### src/rtl/sinc3_decimator.sv
// rtl/sinc3_decimator.sv - sinc3 (3rd-order CIC) decimator for a 1-bit sigma-delta stream
module sinc3_decimator #(
  parameter int LOG2_R    = 6,
  parameter int OUT_WIDTH = 24
) (
  input  logic                        clock,
  input  logic                        reset,
  input  logic                        bitstream_in,
  input  logic                        bitstream_valid,
  output logic signed [OUT_WIDTH-1:0] out,
  output logic                        out_valid,
  output logic                        settled
);

  localparam int W = 3*LOG2_R + 2;

  logic signed [W-1:0] s;
  logic signed [W-1:0] i1, i2, i3;
  logic signed [W-1:0] d1, d2, d3;
  logic signed [W-1:0] c1, c2, c3;
  logic signed [W-1:0] comb_q;
  logic [LOG2_R-1:0]   count;
  logic                decim_tick;
  logic                comb_tick;
  logic [1:0]          discard;

  // Bit 1 maps to +1, bit 0 to -1; wrap in the integrators is exact for CIC.
  assign s  = bitstream_in ? {{(W-1){1'b0}}, 1'b1} : {W{1'b1}};

  assign c1 = i3 - d1;
  assign c2 = c1 - d2;
  assign c3 = c2 - d3;

  always_ff @(posedge clock or negedge reset) begin
    if (!reset) begin
      i1         <= '0;
      i2         <= '0;
      i3         <= '0;
      count      <= '0;
      decim_tick <= 1'b0;
    end else begin
      decim_tick <= 1'b0;
      if (bitstream_valid) begin
        i1         <= i1 + s;
        i2         <= i2 + i1;
        i3         <= i3 + i2;
        count      <= count + 1'b1;
        decim_tick <= &count;
      end
    end
  end

  // Combs run at the decimated rate, sampling i3 right after the R-th bit landed.
  always_ff @(posedge clock or negedge reset) begin
    if (!reset) begin
      d1        <= '0;
      d2        <= '0;
      d3        <= '0;
      comb_q    <= '0;
      comb_tick <= 1'b0;
    end else begin
      comb_tick <= decim_tick;
      if (decim_tick) begin
        d1     <= i3;
        d2     <= c1;
        d3     <= c2;
        comb_q <= c3;
      end
    end
  end

  // The first three results are transient (filter still filling) and stay unflagged.
  always_ff @(posedge clock or negedge reset) begin
    if (!reset) begin
      out       <= '0;
      out_valid <= 1'b0;
      settled   <= 1'b0;
      discard   <= '0;
    end else begin
      out_valid <= 1'b0;
      if (comb_tick) begin
        out <= OUT_WIDTH'(comb_q);
        if (discard != 2'd3) begin
          discard <= discard + 2'd1;
        end else begin
          out_valid <= 1'b1;
          settled   <= 1'b1;
        end
      end
    end
  end

endmodule

### config.mk
export PLATFORM = asap7
export DESIGN_NAME = sinc3_decimator
export DESIGN_NICKNAME = d
export VERILOG_FILES = /design/src/rtl/sinc3_decimator.sv
export SDC_FILE = /design/constraint.sdc
export NUM_CORES = 1
export LEC_CHECK = 0
export ABC_AREA = 1
export ABC_CLOCK_PERIOD_IN_PS = 1510
export BUFFER_PORTS_ARGS = -buffer_cell BUFx2_ASAP7_75t_R
export CAP_MARGIN = 10
export CORE_UTILIZATION = 60
export CORNER = TC
export DETAILED_ROUTE_END_ITERATION = 7
export PLACE_DENSITY = 0.84
export SLEW_MARGIN = 20
export SYNTH_ARGS = -nofsm -noshare
export SYNTH_HDL_FRONTEND = slang
export SYNTH_SLANG_ARGS = --single-unit
### constraint.sdc
# times in ps, capacitances in fF
create_clock -name clock -period 1510 [get_ports clock]
set_input_delay 302 -clock clock [delete_from_list [all_inputs] [get_ports clock]]
set_output_delay 302 -clock clock [all_outputs]
set_load 2 [all_outputs]
==> results of run 1 <==
-- logic make-up after synthesis --
kind of cell | count (synthesis) | share of synthesized area, %
flip-flops | 172 | 31.8
other | 1 | 0.0214
adder cells (fa/ha/maj) | 30 | 2.74
AO/OA/AOI/OAI | 461 | 23.9
AND/OR/NAND/NOR | 500 | 22.5
XOR/XNOR | 145 | 11.4
buffers and inverters | 292 | 7.56
-- critical path: cells and delay by family --
kind	cells	cell delay, ps
adders and majority gates	6	174
buffers and inverters	5	150
AOI/OAI and AO/OA	6	150
and+or+nand+nor	5	127
xor gates and xnor gates	1	34
-- cells in the mapped netlist (all sizes together) (3+ instances only) --
cell	n
NOR3	8
AND2	51
XNOR2	34
OA21	32
NOR2	258
OAI21	103
AO221	5
XOR2	111
AO22	5
DFFASRHQN	172
NAND3	15
AO21	190
AOI21	101
AND3	13
OR2	10
OA22	3
NAND2	137
FA	23
OAI22	8
OR3	8
INV	226
MAJ	7
AOI211	7
BUF	66
-- cell type report --
class	count	area, um2
clock inverters	12	1.46
multi-input cells	1136	124
repair buffers	37	3.63
tie cells	172	7.52
clock buffers	20	3.95
well taps	136	3.97
fillers	1686	118
inverters	226	10.2
flip-flops and latches	172	65.2
-- layer usage --
layer  routed length (um)  track usage [%]  vias up
M7                      0                0        -
M6                      0                0        0
M5                     38             1.84        0
M4                    144             1.24       22
M3                   1650             20.9      337
M2                   1140             20.4     7103
M1                      -                -     5173
-- state kept, by name, indices dropped and copies added (netlist names), 6 cells and up --
register and count:
i3 20, i1 20, out 20, count 6, d2 20, comb_q 20
d1 20, d3 20, i2 20
-- metrics by stage --
step,hold WS [ps],worst slack [ps],instances,utilization (%)
final,57.6,634,1911,65.1
after global routing,60.0,619,1911,65.1
after CTS,58.1,635,1909,64.8
after detailed placement,58.7,550,1877,63.2
after global placement,58.4,557,1877,63.2
after floorplan,56.7,665,1772,-
-- worst paths after layout --
check	from	to	slack, ps	depth (start not counted)
setup / recovery	bitstream_in	i1[18]$_DFFE_PN0P_	634	23
hold / removal	comb_q[8]$_DFFE_PN0P_	comb_q[8]$_DFFE_PN0P_	58	1
setup reg to reg	i3[0]$_DFFE_PN0P_	comb_q[19]$_DFFE_PN0P_	672	26
hold reg to reg	comb_q[8]$_DFFE_PN0P_	comb_q[8]$_DFFE_PN0P_	58	1
max in group asynchronous	reset	i1[17]$_DFFE_PN0P_	1117	3
min in group asynchronous	reset	discard[1]$_DFFE_PN0P_	213	1
==> qor.yml, run 1 <==
grt_pass1_vias: 12104
yosysTopAreaCell: "DFFASRHQNx1"
clkTransAtPathRegs_ps: 20
synth_top_area_share_pct: 31.8
crit_chain: "BUFx2, FAx1, INVx1, OR3x1, OA21x2, FAx1, INVx1, FAx1, INVx1, OR3x1, AO21x1, MAJx2, OA21x2, FAx1, INVx1, FAx1, AND2x2, AO21x1, AO21x1, OR3x1, NAND2x1, OA211x2, XOR2x2"
syn_area_per_cell_um2: 0.128
synth-seq-cells: 172
grt_usage_pct: 9.18
hold_path.class: "flop to flop"
diodes: 0
area_delta_synth_final_pct: 7.40
grt_pass1_wl_um: 5220
gp_congestion: 0.553
drive_above_1_share_pct: 19.3
hold_violations: 0
antenna_left: 0
clockRootBuffer: "BUFx4"
fp.dieW_um: 20.5
first_pass_iters: 4
cp_max_fo: 24
final.period_utilization_pct: 58.0
dieArea_um2: 419
fin_tns_setup_ps: 0
avgViaCountPerCell: 6.61
timing.slew.headroom_pct: 31.7
cts_buffers: 17
slowest_stage: "BUFx2"
clock-sinks: 172
yosysSeqAreaShare_pct: 31.8
most-common-layout-cells: "NOR2x1, INVx1, AO21x1, DFFASRHQNx1, TIEHIx1"
finish.instance_area_um2: 220
layout.nets: 1789
postCtsHoldBufs: 0
cap_violations: 0
portBuffers: 29
slew_violations: 0
fin_skew_ps: 6.06
drc_errors: 0
core_area_um2: 338
status: "finished, final reports clean"
fmax_mhz: 1140
ys.flop_type: "DFFASRHQNx1"
wl_um: 2970
setup_viol: 0
cp.required_ps: 1574
drt_iter0_markers: 247
synth_cell_types: 42
crit_path_start_kind: "input port"
slowest_delay_ps: 57
critPathKind: "input port to flop"
final_common_cell: "NOR2x1"
arrival_ps: 940
cp-end-kind: "flop"
synthArstFlopShare_pct: 100
syn_area_um2: 205
num_rows: 68
fp.dieH_um: 20.5
placed_area_um2: 214
clockBufferDepth: 2
initial_core_util_pct: 60.6
clock_latency_ps: 87
cts_tree: "built"
rsz0062_at_grt: "false"
overflow: 0
postCtsSetupBuffers: 0
yosysWarnings: 1
tightestPinTransition_ps: 218
h-tree-depth: 4
synth_area_leaders: "DFFASRHQNx1, NOR2x1, XOR2x2"
grt_max_degree: 114
crit_top_cell: "FAx1"
cts_resized: 0
num_vias: 12635
synthesis.instances: 1601
dp_hpwl_um: 2310
wire_per_inst_um: 1.55
num_io_pins: 30
fin_crit_ps: 876
Power of run 1 is left out: the tool's default activity adds up to more than one toggle a clock period on the data nets, which glitch-free logic cannot reach.
==> run 2: changes to the inputs <==
- ABC_CLOCK_PERIOD_IN_PS: 1510 -> 720
- CORE_UTILIZATION: 60 -> 58
- PLACE_DENSITY: 0.84 -> 0.85
- clock period: 1510 -> 720 ps (I/O delays scaled with it)
==> qor.yml, run 2 (synthesis gave the netlist of run 1 again) <==
overflow: 0  # unchanged
fmax_mhz: 1410
clock-sinks: 172  # unchanged
status: "finished, final reports clean"
setup_viol: 0  # unchanged
dieArea_um2: 432  # +3.1%
avgViaCountPerCell: 6.67  # +0.82%
gp_congestion: 0.545  # -1.5%
most-common-layout-cells: "NOR2x1, INVx1, AO21x1, DFFASRHQNx1, TIEHIx1"
fp.dieH_um: 20.8  # +1.5%
num_rows: 69  # +1.5%
area_delta_synth_final_pct: 7.81
reg2regPathDepth: 27  # +3.8%
layout.nets: 1814  # +1.4%
cp.required_ps: 784  # -790 ps
hold_path.class: "flop to flop"
final_common_cell: "NOR2x1"
slew_violations: 0  # unchanged
fp.dieW_um: 20.8  # +1.5%
cp-end-kind: "flop"
finish.instance_area_um2: 221  # +0.38%
fin_crit_ps: 711
drive_above_1_share_pct: 20.5  # +1.1 points
crit_start: "i3[0]$_DFFE_PN0P_"
cts_buffers: 17  # unchanged
hold_violations: 0  # unchanged
core_area_um2: 349  # +3.3%
hold_slack_ps: 58.2  # +0.525 ps
h-tree-depth: 4  # unchanged
grt_pass1_vias: 12301  # +1.6%
initial_core_util_pct: 58.7  # -1.9 points
placed_area_um2: 216  # +0.86%
grt_usage_pct: 9.06  # -0.12 points
critPathKind: "flop to flop"
final.period_utilization_pct: 98.7
worstHoldStart: "comb_q[8]$_DFFE_PN0P_"
grt_max_degree: 74  # -35%
clock_latency_ps: 89  # +2 ps
fin_skew_ps: 6.78  # +0.716 ps
clockRootBuffer: "BUFx4"
tightestPinTransition_ps: 243  # +24.1 ps
pre_cts_ws_ps: -25.6  # -576 ps
num_vias: 12905  # +2.1%
clkTransAtPathRegs_ps: 17  # -4 ps
arrival_ps: 774  # -166 ps
cap_violations: 0  # unchanged
wl_um: 3060  # +3.1%
cts_tree: "built"
first_pass_iters: 3  # -1
cts_resized: 0  # unchanged
min_delay_path_depth: 1  # unchanged
portBuffers: 29  # unchanged
drt_iter0_markers: 261  # +5.7%
drc_errors: 0  # unchanged
cp_max_fo: 3  # -88%
dp_hpwl_um: 2420  # +4.9%
clockBufferDepth: 2  # unchanged
antenna_left: 0  # unchanged
diodes: 0  # unchanged
fin_ws_ps: 9.47  # -624 ps
r2r-start: "i3[0]$_DFFE_PN0P_"
timing.slew.headroom_pct: 24.2  # -7.5 points
wire_per_inst_um: 1.58  # +1.8%
rsz0062_at_grt: "true"
num_io_pins: 30  # unchanged
crit_path_start_kind: "flop"
grt_pass1_wl_um: 5340  # +2.3%
final_util_pct: 63.3  # -1.8 points
postCtsHoldBufs: 0  # unchanged
-- run 2: changes by cell type in the layout (fill, tap and decap cells not counted), sizes merged --
| cell | previous run | this run |
|---|---|---|
| CKINVDC | 1 | 0 |
| BUF | 57 | 83 |
| INV | 237 | 235 |
-- run 2: final timing paths --
kind,end,slack [ps]
worst max-delay path,comb_q[19]$_DFFE_PN0P_,9
worst min-delay path,comb_q[8]$_DFFE_PN0P_,58
worst max register to register,comb_q[19]$_DFFE_PN0P_,9
worst min register to register,comb_q[8]$_DFFE_PN0P_,58
max in group asynchronous,d2[5]$_DFFE_PN0P_,483
min in group asynchronous,settled$_DFFE_PN0P_,60
-- run 2: routing by layer --
| layer | global-route usage [%] | vias up | wire (um) |
|---|---|---|---|
| M7 | 0 | - | 0 |
| M6 | 0 | 0 | 0 |
| M1 | - | 5223 | - |
| M5 | 1.40 | 0 | 30 |
| M2 | 19.9 | 7214 | 1130 |
| M4 | 1.86 | 30 | 199 |
| M3 | 20.5 | 438 | 1700 |
-- run 2: what timing repair did --
item | in CTS | in global routing
endpoints found under the setup margin | 1 | 6
setup buffers | 1 | 6
pin swaps | 2 | 7
endpoints found under the hold margin | 0 | 0
-- run 2: final cells by class --
cell class                      instances  area (um2)
Tie cell                              172        7.52
Inverter                              226        10.2
Clock buffer                           21        3.86
Tap cell                              138        4.02
Fill cell                            1727         128
Sequential cell                       172        65.2
Timing Repair Buffer                   62        5.12
Multi-Input combinational cell       1136         124
Clock inverter                          9       0.802
-- run 2: worst max-delay path, cell delays in order (launching register included) --
cell and delay (ps):
DFFASRHQNx1 65, INVx2 16, NOR2x2 15, FAx1 65, INVx1 22, FAx1 22
INVx1 17, FAx1 23, INVx1 19, FAx1 24, MAJx2 33, AOI21x1 20
OAI21x1 17, AOI21x1 23, INVx1 14, NAND2x1 15, AO21x1 21, AND3x1 25
OA22x2 26, FAx1 40, BUFx3 25, XOR2x2 32, INVx2 13, NOR3x1 20
AOI21x1 17, OAI21x1 16, XOR2x1 27, OAI21x1 12
-- run 2: metrics by stage --
stage	std cells	setup TNS, ps
floorplan	1772	-30.5
global placement	1899	-17.2
detailed placement	1899	-33.3
CTS	1930	0
global route	1936	-23.8
finish	1936	0
Power of run 2 is left out for the same reason.
==> run 3: changes to the inputs <==
- BUFFER_PORTS_ARGS: -buffer_cell BUFx2_ASAP7_75t_R -> not set
- CTS_BUF_LIST: not set -> BUFx8_ASAP7_75t_R BUFx16f_ASAP7_75t_R
- DONT_BUFFER_PORTS: not set -> 1
- PLACE_DENSITY: 0.85 -> 0.84
- SKIP_LAST_GASP: not set -> 1
==> qor.yml, run 3 (synthesis gave the netlist of run 1 again) <==
num_io_pins: 30  # unchanged
grt_usage_pct: 8.94  # -0.11 points
fin_tns_setup_ps: 0  # unchanged
layout.nets: 1782  # -1.8%
rsz0062_at_grt: "true"
num_vias: 12897  # -0.062%
grt_pass1_vias: 12177  # -1.0%
h-tree-depth: 4  # unchanged
fin_ws_ps: 0.703  # -8.77 ps
drc_errors: 0  # unchanged
fmax_mhz: 1390  # -1.2%
fp.dieH_um: 20.8  # unchanged
crit_top_cell: "FAx1"
timing.slew.headroom_pct: 18.5  # -5.7 points
hold_violations: 0  # unchanged
final_common_cell: "NOR2x1"
grt_pass1_wl_um: 5270  # -1.1%
antenna_left: 0  # unchanged
wl_um: 3020  # -1.5%
critPathKind: "flop to flop"
cts_resized: 0  # unchanged
avgViaCountPerCell: 6.77  # +1.6%
clkTransAtPathRegs_ps: 14  # -3 ps
first_pass_iters: 4  # +1
portBuffers: 0  # -100%
cts_tree: "built"
final_cells: 1905  # -1.6%
clock-sinks: 172  # unchanged
tightestPinTransition_ps: 261  # +18.2 ps
slowest_stage: "DFFASRHQNx1"
cts_buffers: 17  # unchanged
fin_skew_ps: 7.80  # +1.02 ps
pre_cts_ws_ps: -26.0  # -0.320 ps
gp_congestion: 0.537  # -1.5%
cp_max_fo: 3  # unchanged
status: "finished, final reports clean"
clock_latency_ps: 81  # -7 ps
dp_hpwl_um: 2280  # -5.6%
grt_max_degree: 173  # +130%
fp.dieW_um: 20.8  # unchanged
cap_violations: 0  # unchanged
setup_viol: 0  # unchanged
initial_core_util_pct: 58.7  # unchanged
hold_path.class: "input port to async pin"
cp-end-kind: "flop"
diodes: 0  # unchanged
crit_path_start_kind: "flop"
crit_buf_inv: 7  # unchanged
wire_per_inst_um: 1.58  # +0.13%
num_rows: 69  # unchanged
cp_top_family: "adder cells"
clockBufferDepth: 2  # unchanged
overflow: 0  # unchanged
arrival_ps: 770  # -5 ps
clockRootBuffer: "BUFx8"
final.period_utilization_pct: 99.9  # +1.2 points
most-common-layout-cells: "NOR2x1, INVx1, AO21x1, DFFASRHQNx1, TIEHIx1"
dieArea_um2: 432  # unchanged
r2r_slack_ps: 0.7  # -9 ps
slowest_delay_ps: 64  # -2 ps
placedCellCount: 1862  # -1.9%
fin_crit_ps: 719  # +8.77 ps
drt_iter0_markers: 245  # -6.1%
slew_violations: 0  # unchanged
cp.required_ps: 770  # -13 ps
area_delta_synth_final_pct: 7.75  # about the same
core_area_um2: 349  # unchanged
drive_above_1_share_pct: 19.0  # -1.5 points
==> run 3: routing by layer <==
layer	vias up	routed length (um)	global-route usage, %
M1	5159	-	-
M2	7274	1140	20.1
M3	433	1660	19.9
M4	31	181	1.71
M5	0	34	1.46
M6	0	0	0
M7	-	0	0
==> run 3: final cells by class <==
type                       count  area [um2]
fill                        1754         128
multi-input combinational   1136         124
sequential                   172        65.2
inverter                     226        10.2
tie                          172        7.52
clock buffer                  18        5.48
tap                          138        4.02
timing repair buffer          30        2.62
clock inverter                13        1.55
==> run 3: worst paths after layout <==
check	startpoint	end	depth (start not counted)
worst max-delay path	i3[0]$_DFFE_PN0P_	comb_q[19]$_DFFE_PN0P_	27
worst min-delay path	reset	settled$_DFFE_PN0P_	0
worst max register to register	i3[0]$_DFFE_PN0P_	comb_q[19]$_DFFE_PN0P_	27
worst min register to register	comb_q[8]$_DFFE_PN0P_	comb_q[8]$_DFFE_PN0P_	1
max in group asynchronous	reset	i1[13]$_DFFE_PN0P_	0
min in group clock	comb_q[8]$_DFFE_PN0P_	comb_q[8]$_DFFE_PN0P_	1
==> run 3: metrics by stage <==
step           area [um2]  hold slack [ps]  utilization (%)
2_1_floorplan         212             56.7                -
3_3_place_gp          213             58.7             60.9
3_5_place_dp          213             59.3             60.9
4_1_cts               220             38.5             63.0
5_1_grt               221             36.5             63.2
6_report              221             38.3             63.2
==> run 3: repair_timing <==
| action | 4_1_cts | 5_1_grt |
|---|---|---|
| gates cloned | 0 | 0 |
| endpoints found under the setup margin | 1 | 5 |
| setup buffers | 3 | 9 |
| pin swaps | 2 | 5 |
| hold buffers | 0 | 0 |
Power of run 3 is left out for the same reason.
